==> src/rtl/key_debounce_repeat.sv <==
// Push-button front end: 2-FF synchroniser, tick-sampled debounce and
// per-key press / auto-repeat pulse generation.
//
// state  | meaning
// -------+------------------------------------------------------------
// IDLE   | key released, waiting for the debounced level to rise
// HELD   | press pulse sent, counting ticks towards the first repeat
// REPEAT | auto-repeating, one pulse every REPEAT_RATE ticks
module key_debounce_repeat #(
   parameter int               WIDTH        = 7,
   parameter int               SAMPLE_DIV   = 500000,
   parameter int               DEBOUNCE_CNT = 3,
   parameter logic [WIDTH-1:0] REPEAT_MASK  = 7'h70,
   parameter int               REPEAT_DELAY = 50,
   parameter int               REPEAT_RATE  = 10
) (
   input  logic             CLK,
   input  logic             RST,
   input  logic [WIDTH-1:0] nBIN,
   output logic [WIDTH-1:0] BOUT,
   output logic [WIDTH-1:0] LEVEL,
   output logic             TICK
);

   localparam int DW   = $clog2(SAMPLE_DIV);
   localparam int CW   = (DEBOUNCE_CNT > 1) ? $clog2(DEBOUNCE_CNT) : 1;
   localparam int RMAX = (REPEAT_DELAY > REPEAT_RATE) ? REPEAT_DELAY : REPEAT_RATE;
   localparam int RW   = (RMAX > 1) ? $clog2(RMAX) : 1;

   localparam logic [DW-1:0] DIV_LAST  = DW'(SAMPLE_DIV - 1);
   localparam logic [CW-1:0] DB_LAST   = CW'(DEBOUNCE_CNT - 1);
   localparam logic [RW-1:0] DLY_LAST  = RW'(REPEAT_DELAY - 1);
   localparam logic [RW-1:0] RATE_LAST = RW'(REPEAT_RATE - 1);

   typedef enum logic [1:0] {IDLE = 2'd0, HELD = 2'd1, REPEAT = 2'd2} key_state_t;

   logic [WIDTH-1:0] sync1, sync2;
   logic [WIDTH-1:0] raw;
   logic [DW-1:0]    div;

   // Two-stage synchroniser; reset value reads as "pressed" for two clocks,
   // which is harmless because no tick can occur that early.
   always_ff @(posedge CLK or negedge RST) begin
      if (!RST) begin
         sync1 <= '0;
         sync2 <= '0;
      end else begin
         sync1 <= nBIN;
         sync2 <= sync1;
      end
   end

   assign raw = ~sync2;

   // Sample-tick divider, wraps on the terminal count.
   always_ff @(posedge CLK or negedge RST) begin
      if (!RST) div <= '0;
      else if (TICK) div <= '0;
      else div <= div + 1'b1;
   end

   assign TICK = (div == DIV_LAST);

   for (genvar i = 0; i < WIDTH; i++) begin : g_key
      localparam bit REP = REPEAT_MASK[i];

      logic          level, level_nxt;
      logic [CW-1:0] dcnt, dcnt_nxt;
      logic          rise, fall;
      key_state_t    state, state_nxt;
      logic [RW-1:0] rcnt, rcnt_nxt;
      logic          pulse, bout;

      // Debounce: LEVEL follows raw only after DEBOUNCE_CNT disagreeing ticks.
      always_comb begin
         level_nxt = level;
         dcnt_nxt  = dcnt;
         rise      = 1'b0;
         fall      = 1'b0;
         if (TICK) begin
            if (raw[i] == level) begin
               dcnt_nxt = '0;
            end else if (dcnt == DB_LAST) begin
               level_nxt = raw[i];
               dcnt_nxt  = '0;
               rise      = raw[i];
               fall      = ~raw[i];
            end else begin
               dcnt_nxt = dcnt + 1'b1;
            end
         end
      end

      // State register with debounce level, counters and registered pulse.
      always_ff @(posedge CLK or negedge RST) begin
         if (!RST) begin
            level <= 1'b0;
            dcnt  <= '0;
            state <= IDLE;
            rcnt  <= '0;
            bout  <= 1'b0;
         end else begin
            level <= level_nxt;
            dcnt  <= dcnt_nxt;
            state <= state_nxt;
            rcnt  <= rcnt_nxt;
            bout  <= pulse;
         end
      end

      // Next-state logic; a falling level always wins over a repeat.
      always_comb begin
         state_nxt = state;
         rcnt_nxt  = rcnt;
         case (state)
            IDLE: begin
               if (rise) begin
                  state_nxt = HELD;
                  rcnt_nxt  = '0;
               end
            end
            HELD: begin
               if (fall) begin
                  state_nxt = IDLE;
               end else if (TICK && REP) begin
                  if (rcnt == DLY_LAST) begin
                     state_nxt = REPEAT;
                     rcnt_nxt  = '0;
                  end else begin
                     rcnt_nxt = rcnt + 1'b1;
                  end
               end
            end
            REPEAT: begin
               if (fall) begin
                  state_nxt = IDLE;
               end else if (TICK) begin
                  if (rcnt == RATE_LAST) rcnt_nxt = '0;
                  else rcnt_nxt = rcnt + 1'b1;
               end
            end
            default: begin
               state_nxt = IDLE;
               rcnt_nxt  = '0;
            end
         endcase
      end

      // Output decode: press pulse, first repeat and subsequent repeats.
      always_comb begin
         pulse = 1'b0;
         case (state)
            IDLE:    pulse = rise;
            HELD:    pulse = TICK && REP && !fall && (rcnt == DLY_LAST);
            REPEAT:  pulse = TICK && !fall && (rcnt == RATE_LAST);
            default: pulse = 1'b0;
         endcase
      end

      assign LEVEL[i] = level;
      assign BOUT[i]  = bout;
   end

endmodule

==> config.mk <==
export PLATFORM = asap7
export DESIGN_NAME = key_debounce_repeat
export DESIGN_NICKNAME = d
export VERILOG_FILES = /design/src/rtl/key_debounce_repeat.sv
export SDC_FILE = /design/constraint.sdc
export NUM_CORES = 1
export LEC_CHECK = 0
export ABC_CLOCK_PERIOD_IN_PS = 735
export BUFFER_PORTS_ARGS = -buffer_cell BUFx3_ASAP7_75t_R
export CORE_MARGIN = 1
export CORE_UTILIZATION = 45
export CORNER = TC
export DETAILED_ROUTE_END_ITERATION = 10
export SYNTH_ARGS = -nofsm -noshare
export SYNTH_HDL_FRONTEND = slang
export SYNTH_SLANG_ARGS = --single-unit
export TNS_END_PERCENT = 30
==> constraint.sdc <==
# times in ps, capacitances in fF
create_clock -name CLK -period 735 [get_ports CLK]
set_clock_uncertainty 15 [all_clocks]
set_input_delay 36.75 -clock CLK [delete_from_list [all_inputs] [get_ports CLK]]
set_output_delay 36.75 -clock CLK [all_outputs]
set_load 3 [all_outputs]
Word level (Yosys, flattened, before mapping)
Cells that the tools add are included.
{"block": "word_totals", "elab_cells": 345, "register_bits": 117, "out_inout_bits": 15}
{"block": "op_classes", "n_addsub": 15, "n_reduce_logical": 56, "bitwise": 19, "eq_ne": 79, "n_mux": 138}
{"operator": "6-bit 2-to-1 mux", "count": 37}
{"operator": "6-bit one-hot mux with 3 select lines", "count": 7}
{"operator": "2-bit 2-to-1 mux", "count": 37}
{"operator": "2-bit != test (second input constant)", "count": 30}
{"operator": "6-bit by 1-bit adder with 6-bit output (second input constant)", "count": 7}
{"operator": "6-bit by 4-bit == test with 1-bit output (second input constant)", "count": 7}
{"operator": "1-bit 2-to-1 mux", "count": 42}
{"operator": "2-bit == test (second input constant)", "count": 14}
{"operator": "4-bit AND reduction", "count": 7}
{"operator": "3-bit AND reduction", "count": 7}
{"operator": "19-bit by 1-bit adder with 19-bit output (second input constant)", "count": 1}
{"operator": "19-bit == test (second input constant)", "count": 1}
{"operator": "19-bit 2-to-1 mux", "count": 1}
{"operator": "6-bit == test (second input constant)", "count": 3}
{"operator": "3-bit != test (second input constant)", "count": 6}
{"operator": "1-bit NOT", "count": 18}
{"operator": "2-bit one-hot mux with 3 select lines", "count": 3}
{"operator": "1-bit logical AND", "count": 17}
{"operator": "2-bit one-hot mux with 2 select lines", "count": 4}
{"operator": "5-bit AND reduction", "count": 3}
{"operator": "2-bit by 1-bit adder with 2-bit output (second input constant)", "count": 7}
{"operator": "2-bit by 1-bit == test with 1-bit output (second input constant)", "count": 7}
{"operator": "2-bit logical NOT", "count": 7}
{"operator": "1-bit one-hot mux with 3 select lines", "count": 3}
{"operator": "7 further kinds", "count": 31}

Depth between registers and ports, before layout
Gate-level depths: netlist of run 1.
{"block": "depth", "ltp_word": 9, "mapped_depth": 9}

Worst setup path after synthesis of run 1
Ideal clock, no wire load.
{"block": "synth_timing", "path_type": "flip-flop to flip-flop", "start": "register div[0]", "end": "register g_key[3].state[0]", "required_time_ps": 692.5, "setup_time_ps": 27.5, "synth_period_minus_slack_ps": 367.1, "arrival_ps": 324.7, "stages_incl_launch_ff": 9, "path_slack_ps": 367.9, "path_cell_list": "DFFASRHQNx1 OR5x1 BUFx3 OR5x1 BUFx6f BUFx12f OR4x1 OA21x2 OAI22x1"}
{"block": "synth_via", "elab_chain_cells": 4, "word_cells_on_any_way": 6}
{"item": "from (decl)", "line": "39", "text": "logic [DW-1:0] div;"}
{"item": "from (signal assigned)", "line": "59", "text": "else div <= div + 1'b1;"}
{"item": "19-bit == test *", "line": "62", "text": "assign TICK = (div == DIV_LAST);"}
{"item": "1-bit 2-to-1 mux", "line": "80", "text": "if (TICK) begin"}
{"item": "2-bit != test (no line) / 2-bit by 1-bit != test with 1-bit output (equally long branches)"}
{"item": "2-bit AND reduction (no line) *"}
{"item": "to (signal assigned)", "line": "105", "text": "state <= state_nxt;"}
{"item": "to (decl)", "line": "70", "text": "key_state_t state, state_nxt;"}
Mark *: on every way between the ends. The rest lies on a longest branch, timed or not.
A chain may end at the register's enable or synchronous reset.

Worst setup path in the final report of run 1
{"block": "layout_timing", "start": "register div[0]", "end": "output TICK"}
{"block": "layout_via", "elab_chain_cells": 1}
{"item": "19-bit == test", "line": "62"}
{"item": "to (decl)", "line": "22", "text": "output logic TICK"}
No other way between the ends.

==> results.cfg, run 1 <==
[logic_synthesis]
synthesis.instances = 446
seq_area_frac_synth = 0.496
ys_warn_count = 1
synth.distinct_cells = 36
postSynth.asyncResetShare = 1.00
ys_ff_latch = 89
syn_area_um2 = 68.1
avgSynthCellArea_um2 = 0.153
synthFlopType = DFFASRHQNx1

[hold_path]
whs_path_depth = 4
hold_class = primary input to register
hold_start = nBIN[4]
worstHoldEndpoint = sync1[4]

[setup_path]
cp_cell_sequence = OR5x1 -> OR5x1 -> OR2x2 -> INVx2 -> BUFx3
cp-start-kind = register
crit_path_max_incr_delay_ps = 107
endpoint_kind = output pin
crit_path_max_fanout = 27
r2r-start = div[0]
cp_top_family = simple AND/OR/NAND/NOR gates
cp_common_cell = OR5x1
crit_type = register to output pin
cpMaxStageDelayCell = OR5x1
r2r_slack_ps = 225
cp.arrival_ps = 515
cp.required_ps = 683
r2r_end = g_key[0].bout
rr_worst_depth = 6
worst-path-buf-inv = 2

[floorplan]
die_h_um = 14.3
ioPinCount = 24
die_area_um2 = 204
start_util = 0.457
die_width_um = 14.3
fp-row-count = 45
core_area_um2 = 149

[sta]
rsz0062_at_grt = no
finalHoldViolCount = 0
drv_slew = 0
min_period_ps = 567
setup_tns_ps = 0
tightest_slew_ps = 227
holdWs_ps = 3.86
setup_slack_ps = 168
clock.fmax_mhz = 1760
slew_headroom = 0.291
fin_crit_sh = 0.772
setup_viol = 0

[drt]
final_antenna_net_count = 0
firstDrtPassIters = 3
via_per_inst = 6.74
drc = 0
routed-via-count = 4496
first_iter_violations = 130
avgRoutedWirePerCell_um = 1.68
wl_um = 1120

[cells_and_area]
multi_input_comb_area_um2 = 29.2
area_growth_pct = 14.8
final_area_um2 = 78.2
fill_cells = 795
final_util = 0.525
diodes = 0
drive_gt1_frac = 0.253
fin_nets = 581
seqCellArea_um2 = 33.7
fin_cells = 667

[power_and_ir_drop]
powerDensity_mw_per_mm2 = 2280
pwr-share-comb = 0.064
p_int_mw = 0.121
leakage_nw = 55.7
p_switching_mw = 0.0569
total_power_mw = 0.178
seqPwrFrac = 0.481
p_sw_frac = 0.319
ir_drop_uv = 818
clkPwrFrac = 0.455

[clock_tree]
clk_pin_slew_worst_paths_ps = 26
cts.path.max_buffers = 2
root_buffer = BUFx4
htree_levels = 3
numCtsBuffers = 9
clkSinkCount = 89
clk_latency_ps = 65
cts_tree = built
postCtsSetupBuffers = 0

[global_routing]
grt.overflow.total = 0
grt_pass1_wl_um = 1900
grt_pass1_vias = 4214
grt_start_max_net_pins = 74
track_usage = 0.0694

[place]
dp.final_hpwl_um = 775
globalplace.congestion = 0.534
place_inst = 621
placed_area_um2 = 74.4
pre_cts_slack_ps = 225
portBuffers = 23

[status]
status = completed

[run]
maxCapViolCount = 0
-- synthesized netlist by cell type (2+ instances only) --
cell type / number / area, um^2
OR3x1: 26 / 2.27
OR2x2: 15 / 1.31
AOI21x1: 5 / 0.583
AOI22x1: 4 / 0.583
OA211x2: 6 / 0.700
OA31x2: 4 / 0.875
OAI22x1: 13 / 1.90
DFFASRHQNx1: 89 / 33.7
BUFx2: 23 / 1.68
AO32x1: 7 / 0.816
AO221x1: 4 / 0.583
INVx1: 64 / 2.80
XOR2x2: 15 / 2.41
AND4x1: 14 / 1.43
NAND2x1: 25 / 2.19
OR4x1: 22 / 2.25
AO21x1: 12 / 1.05
XNOR2x2: 3 / 0.481
AND4x2: 3 / 0.350
OR5x1: 6 / 0.700
AND5x1: 4 / 0.467
NOR2x1: 11 / 0.962
OA21x2: 13 / 1.33
AOI211x1: 5 / 0.875
BUFx3: 2 / 0.175
OAI21x1: 15 / 1.75
AND3x1: 9 / 0.787
AND2x2: 14 / 1.22
AO22x1: 6 / 0.787
-- layout by cell type, fill, tap and decap left out, drive strengths merged --
| master | instances |
|---|---|
| OA21 | 13 |
| DFFASRHQN | 89 |
| OA22 | 1 |
| OA211 | 6 |
| AO21 | 12 |
| BUF | 66 |
| TIEHI | 89 |
| NAND2 | 25 |
| OAI22 | 13 |
| XNOR2 | 3 |
| XOR2 | 15 |
| AOI22 | 4 |
| OR2 | 15 |
| OR3 | 26 |
| OR4 | 22 |
| OA31 | 4 |
| AND2 | 14 |
| INV | 69 |
| AO221 | 4 |
| AND4 | 17 |
| OR5 | 6 |
| AOI21 | 5 |
| AND5 | 4 |
| AND3 | 9 |
| AOI211 | 5 |
| NOR2 | 11 |
| OAI21 | 15 |
| AO32 | 7 |
| AO211 | 1 |
| NOR3 | 1 |
| AO22 | 6 |
-- cells by family after synthesis --
kind of cell / count (synthesis) / share of synthesized area
AO/OA/AOI/OAI: 96 / 0.179
XOR/XNOR: 18 / 0.0424
buffers and inverters: 92 / 0.0752
flip-flops: 89 / 0.496
other: 1 / 0.000642
AND/OR/NAND/NOR: 150 / 0.207
-- state kept, by name, indices dropped and copies added (netlist names) --
register,flops
g_key.dcnt,14
g_key.bout,7
g_key.level,7
sync2,7
g_key.state,10
g_key.rcnt,18
div,19
sync1,7
-- worst reg2reg max path, stage by stage (launching register included) --
cell	delay [ps]
DFFASRHQNx1	79
OR5x1	71
OR5x1	108
OR2x2	76
INVx2	72
AND3x1	41
AND4x1	32
-- layout make-up --
type	instances	area share
Clock buffer	12	0.0162
Multi-Input combinational cell	264	0.373
Tap cell	90	0.0336
Timing Repair Buffer	54	0.0548
Sequential cell	89	0.432
Clock inverter	4	0.00410
Tie cell	89	0.0498
Inverter	65	0.0366
-- worst max path at each step --
stage                start  cells after the start                end  slack, ps
floorplan           div[0]                      8  g_key[3].state[0]        368
global placement    div[0]                      6      g_key[0].bout        228
detailed placement  div[0]                      6      g_key[0].bout        225
CTS                 div[0]                      5               TICK        165
global route        div[0]                      5               TICK        147
finish              div[0]                      5               TICK        168
-- what timing repair did --
item / 4_1_cts / 5_1_grt
resized for setup: 0 / 0
hold buffers: 26 / 4
endpoints found under the hold margin: 23 / 4
-- power groups by stage --
stage | sequential (mW) | clock, mW | combinational, mW
after floorplan | 0.0883 | 0 | 0.00467
after global placement | 0.0885 | 0 | 0.00858
after detailed placement | 0.0885 | 0 | 0.00863
after CTS | 0.0857 | 0.0838 | 0.0109
after global routing | 0.0857 | 0.0876 | 0.0123
final | 0.0857 | 0.0812 | 0.0114
-- per-layer routing --
| metal | vias up | global-route usage | routed length, um |
|---|---|---|---|
| M7 | - | 0 | 0 |
| M6 | 0 | 0 | 0 |
| M5 | 0 | 0.0263 | 31 |
| M4 | 27 | 0.0153 | 56 |
| M3 | 191 | 0.148 | 594 |
| M2 | 2565 | 0.148 | 438 |
| M1 | 1713 | - | - |
(Power assumes the default switching activity.)
==> run 2, diff against run 1 <==
--- a/config.mk
+++ b/config.mk
@@ -5,12 +5,13 @@
 export SDC_FILE = /design/constraint.sdc
 export NUM_CORES = 1
 export LEC_CHECK = 0
-export ABC_CLOCK_PERIOD_IN_PS = 735
+export ABC_CLOCK_PERIOD_IN_PS = 460
 export BUFFER_PORTS_ARGS = -buffer_cell BUFx3_ASAP7_75t_R
 export CORE_MARGIN = 1
 export CORE_UTILIZATION = 45
 export CORNER = TC
 export DETAILED_ROUTE_END_ITERATION = 10
+export PLACE_DENSITY = 0.66
 export SYNTH_ARGS = -nofsm -noshare
 export SYNTH_HDL_FRONTEND = slang
 export SYNTH_SLANG_ARGS = --single-unit
==> constraint.sdc (replaced) <==
# times in ps, capacitances in fF
create_clock -name CLK -period 460 [get_ports CLK]
set_clock_uncertainty 15 [all_clocks]
set_input_delay 23 -clock CLK [delete_from_list [all_inputs] [get_ports CLK]]
set_output_delay 23 -clock CLK [all_outputs]
set_load 3 [all_outputs]
==> run 2 against run 1 <==
Compared with the run above:
- clock power grew 74%
- first-iteration DRC count is 23% lower
- power up 66%
- utilization grew 0.89 points
- clock-buffer cell count unchanged
- hold slack better by 3.0 ps
- sequential cell count stayed put
- non-clock buffer count rose by 11
- global-route usage rose by 0.24 points
- worst setup slack got worse by 130 ps
- largest cell class unchanged
==> results.cfg, run 2 (synthesis gave the netlist of run 1 again) <==
[status]
status = completed

[setup_path]
crit_path_end = TICK
cpMaxStageDelayCell = DFFASRHQNx1
cp_common_cell = OR5x1
cp_top_family = simple AND/OR/NAND/NOR gates
cp-start-kind = register
r2r-start = div[0]
rr_worst_depth = 6
r2r_slack_ps = 77
worst-path-buf-inv = 2
crit_path_max_incr_delay_ps = 81
crit_path_max_fanout = 21
cp.required_ps = 422
cp_num_cells = 5
endpoint_kind = output pin
crit_type = register to output pin
cp_cell_sequence = OR5x1 -> OR5x1 -> OR2x2 -> INVx2 -> BUFx3
r2r_end = g_key[6].state[1]
critical_path.startpoint = div[0]
cp.arrival_ps = 384

[cells_and_area]
seqCellArea_um2 = 33.7
multi_input_comb_area_um2 = 29.2
final_util = 0.534
largest_reg_flops = 19
diodes = 0
layout_common_cells = 89 x DFFASRHQNx1, 89 x TIEHIx1, 64 x INVx1
fin_nets = 592
regMostFlops = div
area_growth_pct = 16.8
largest_registers = div: 19 flops, g_key.rcnt: 18 flops, g_key.dcnt: 14 flops
fill_cells = 785
drive_gt1_frac = 0.267
fin_cells = 678

[run]
maxCapViolCount = 0

[clock_tree]
cts_resized = 0
cts.path.max_buffers = 2
cts_tree = built
clk_pin_slew_worst_paths_ps = 29
numCtsBuffers = 9
postCtsHoldBufs = 33
htree_levels = 3
clk_latency_ps = 66
root_buffer = BUFx4
postCtsSetupBuffers = 0
clkSinkCount = 89

[place]
dp.final_hpwl_um = 814
globalplace.congestion = 0.558
place_inst = 626
portBuffers = 23

[global_routing]
grt_pass1_wl_um = 1960
grt_start_max_net_pins = 46
grt_pass1_vias = 4336
track_usage = 0.0718
grt.overflow.total = 0

[drt]
routed-via-count = 4539
wl_um = 1150
avgRoutedWirePerCell_um = 1.70
drc = 0
first_iter_violations = 100
final_antenna_net_count = 0
firstDrtPassIters = 4
via_per_inst = 6.69

[power_and_ir_drop]
leakage_nw = 57.6
powerDensity_mw_per_mm2 = 3730
ir_drop_uv = 1110

[sta]
drv_slew = 0
min_period_ps = 422
fin_crit_sh = 0.916
holdWs_ps = 6.86
setup_viol = 0
finalHoldViolCount = 0
setup_tns_ps = 0
clock.fmax_mhz = 2370
slew_headroom = 0.388
rsz0062_at_grt = no
tightest_slew_ps = 196

[floorplan]
die_h_um = 14.3
start_util = 0.457
ioPinCount = 24
fp-row-count = 45
die_area_um2 = 204
die_width_um = 14.3
core_area_um2 = 149

[hold_path]
hold_class = primary input to register
[run 2: final cells by class]
cell class,instances,area share
tie,89,0.0490
multi-input combinational,264,0.367
timing repair buffer,65,0.0657
tap,90,0.0330
inverter,65,0.0359
clock buffer,12,0.0172
sequential,89,0.424
clock inverter,4,0.00770
[run 2: report_power, final]
part	switching (mW)	internal [mW]	total, mW
combinational	0.0124	0.00679	0.0192
sequential	0.00164	0.135	0.137
clock	0.0814	0.0591	0.141
[run 2: metrics by stage]
step / worst slack, ps / area [um^2] / power (mW)
after floorplan: 92.9 / 71.9 / 0.149
after global placement: 88.1 / 74.9 / 0.155
after detailed placement: 80.8 / 74.9 / 0.155
after CTS: 35.0 / 79.3 / 0.299
after global routing: 22.6 / 79.5 / 0.308
final: 38.5 / 79.5 / 0.297
[run 2: worst min path at each step]
| stage | startpoint | end | slack, ps | cells after the start |
|---|---|---|---|---|
| 6_report | nBIN[2] | sync1[2] | 7 | 5 |
| 5_1_grt | nBIN[5] | sync1[5] | 0.3 | 5 |
| 4_1_cts | nBIN[6] | sync1[6] | 1 | 5 |
| 3_5_place_dp | nBIN[2] | sync1[2] | 12 | 1 |
| 3_3_place_gp | nBIN[2] | sync1[2] | 12 | 1 |
| 2_1_floorplan | RST | div[0] | -13 | 0 |
[run 2: layer usage]
metal  vias up  wire length, um  track usage
M5           0               30       0.0257
M3         198              605        0.149
M2        2577              446        0.158
M7           -                0            0
M1        1735                -            -
M4          29               72       0.0172
M6           0                0            0
[run 2: worst register-to-register path, stage delays in order, from the launching register on]
cell and delay [ps]:
DFFASRHQNx1 81, OR5x1 51, OR5x1 67, OR2x2 36, INVx2 41, BUFx3 44
OA211x2 30
==> run 3, diff against run 2 <==
--- a/config.mk
+++ b/config.mk
@@ -5,13 +5,13 @@
 export SDC_FILE = /design/constraint.sdc
 export NUM_CORES = 1
 export LEC_CHECK = 0
-export ABC_CLOCK_PERIOD_IN_PS = 460
+export ABC_CLOCK_PERIOD_IN_PS = 410
 export BUFFER_PORTS_ARGS = -buffer_cell BUFx3_ASAP7_75t_R
 export CORE_MARGIN = 1
 export CORE_UTILIZATION = 45
 export CORNER = TC
 export DETAILED_ROUTE_END_ITERATION = 10
-export PLACE_DENSITY = 0.66
+export GPL_TIMING_DRIVEN = 0
 export SYNTH_ARGS = -nofsm -noshare
 export SYNTH_HDL_FRONTEND = slang
 export SYNTH_SLANG_ARGS = --single-unit
==> constraint.sdc (replaced) <==
# times in ps, capacitances in fF
create_clock -name CLK -period 410 [get_ports CLK]
set_clock_uncertainty 15 [all_clocks]
set_input_delay 20.5 -clock CLK [delete_from_list [all_inputs] [get_ports CLK]]
set_output_delay 20.5 -clock CLK [all_outputs]
set_load 3 [all_outputs]
==> run 3 against run 2 <==
Compared with the run above:
- non-clock buffer count rose by 25
- routed wire length down 1.0%
- final area is 2.6% higher
- largest cell class unchanged
- sequential power rose by 12%
- worst setup slack worse by 21 ps
==> results.cfg, run 3 (synthesis gave the netlist of run 1 again) <==
[status]
status = completed

[place]
dp.final_hpwl_um = 770
portBuffers = 23
globalplace.congestion = 0.519

[floorplan]
start_util = 0.457
die_width_um = 14.3
core_area_um2 = 149
fp-row-count = 45
die_h_um = 14.3
die_area_um2 = 204
ioPinCount = 24

[sta]
rsz0062_at_grt = no
min_period_ps = 392
drv_slew = 0
finalHoldViolCount = 0
clock.fmax_mhz = 2550
setup_viol = 0
holdWs_ps = 0.120
slew_headroom = 0.121
fin_crit_sh = 0.956
setup_tns_ps = 0
tightest_slew_ps = 281

[cells_and_area]
multi_input_comb_area_um2 = 29.2
largest_registers = div: 19 flops, g_key.rcnt: 18 flops, g_key.dcnt: 14 flops
diodes = 0
final_util = 0.548
fill_cells = 808
drive_gt1_frac = 0.296
fin_nets = 617
seqCellArea_um2 = 33.7
layout_common_cells = 89 x DFFASRHQNx1, 89 x TIEHIx1, 64 x INVx1
largest_reg_flops = 19
area_growth_pct = 19.8
regMostFlops = div

[setup_path]
cp-start-kind = register
cp_top_family = simple AND/OR/NAND/NOR gates
endpoint_kind = output pin
cp.arrival_ps = 357
crit_type = register to output pin
cpMaxStageDelayCell = DFFASRHQNx1
cp.required_ps = 375
crit_path_max_incr_delay_ps = 64
cp_cell_sequence = OR5x1 -> BUFx3 -> OR5x1 -> BUFx6f -> OR2x2 -> INVx4 -> BUFx12f -> BUFx3
crit_path_max_fanout = 10
worst-path-buf-inv = 5

[global_routing]
grt_pass1_wl_um = 1950
grt_start_max_net_pins = 90
grt.overflow.total = 0
grt_pass1_vias = 4342
track_usage = 0.0716

[drt]
avgRoutedWirePerCell_um = 1.63
first_iter_violations = 105
routed-via-count = 4579
wl_um = 1140
final_antenna_net_count = 0
firstDrtPassIters = 3
via_per_inst = 6.52
drc = 0

[clock_tree]
clk_latency_ps = 64
root_buffer = BUFx4
clkSinkCount = 89
htree_levels = 3
clk_pin_slew_worst_paths_ps = 26
numCtsBuffers = 9
cts.path.max_buffers = 2
cts_tree = built

[power_and_ir_drop]
leakage_nw = 63.6
ir_drop_uv = 1600
seqPwrFrac = 0.464
p_int_mw = 0.234
p_switching_mw = 0.0971
clkPwrFrac = 0.476
p_sw_frac = 0.293
powerDensity_mw_per_mm2 = 4060
pwr-share-comb = 0.060

[run]
maxCapViolCount = 0

[hold_path]
hold_class = primary input to async pin
==> run 3: cell types whose count changed in the layout (fill, tap and decap cells not counted) <==
cell	delta
BUFx2	+17
INVx3	+1
CKINVDCx5p33	-1
BUFx10	+2
BUFx12f	+2
BUFx3	+7
INVx2	-1
INVx5	-2
BUFx8	-1
==> run 3: final cells by class <==
| type | count | area share |
|---|---|---|
| Buffer | 27 | 0.0298 |
| Clock buffer | 14 | 0.0205 |
| Clock inverter | 1 | 0.000893 |
| Inverter | 65 | 0.0354 |
| Multi-Input combinational cell | 264 | 0.358 |
| Sequential cell | 89 | 0.413 |
| Tap cell | 90 | 0.0322 |
| Tie cell | 89 | 0.0477 |
| Timing Repair Buffer | 63 | 0.0624 |
==> run 3: stage by stage <==
step	worst slack [ps]	cell area, um^2	instances	power (mW)
after global routing	3.62	81.6	702	0.345
final	17.9	81.6	702	0.331
after floorplan	42.9	71.9	534	0.167
after CTS	8.69	81.3	699	0.335
after detailed placement	22.3	76.6	647	0.174
after global placement	24.7	76.6	647	0.174
==> run 3: power by group through the flow <==
stage,Combinational [mW],Clock [mW],Sequential (mW)
after floorplan,0.00835,0,0.158
after global placement,0.0151,0,0.159
after detailed placement,0.0152,0,0.159
after CTS,0.0198,0.162,0.154
after global routing,0.0217,0.170,0.154
final,0.0199,0.158,0.154
==> run 3: final timing paths <==
path / start / end / slack, ps / cells after the start
max: div[4] / TICK / 18 / 8
min: RST / g_key[3].level / 0.1 / 2
max reg2reg: div[4] / g_key[0].state[0] / 18 / 9
min reg2reg: sync1[6] / sync2[6] / 29 / 1
max in group asynchronous: RST / g_key[5].rcnt[3] / 311 / 2
min in group CLK: nBIN[4] / sync1[4] / 5 / 5
==> run 3: worst register-to-register path, delay by kind of cell, from the launching register on <==
family,cells,stage delay [ps]
AOI/OAI and AO/OA,1,37
buffers and inverters,4,94
and+or+nand+nor,4,176
DFF,1,64
==> run 3: repair_timing <==
action,CTS,global route
resized for setup,5,0
setup buffers,8,3
hold endpoints to repair,60,0
pin swaps,0,0
endpoints found under the setup margin,1,1
hold buffers,29,0
==> run 3: per-layer routing <==
metal	GRT usage	vias up	wire [um]
M1	-	1784	-
M5	0.0257	0	33
M3	0.146	160	583
M6	0	0	0
M2	0.163	2604	470
M7	0	-	0
M4	0.0147	31	55
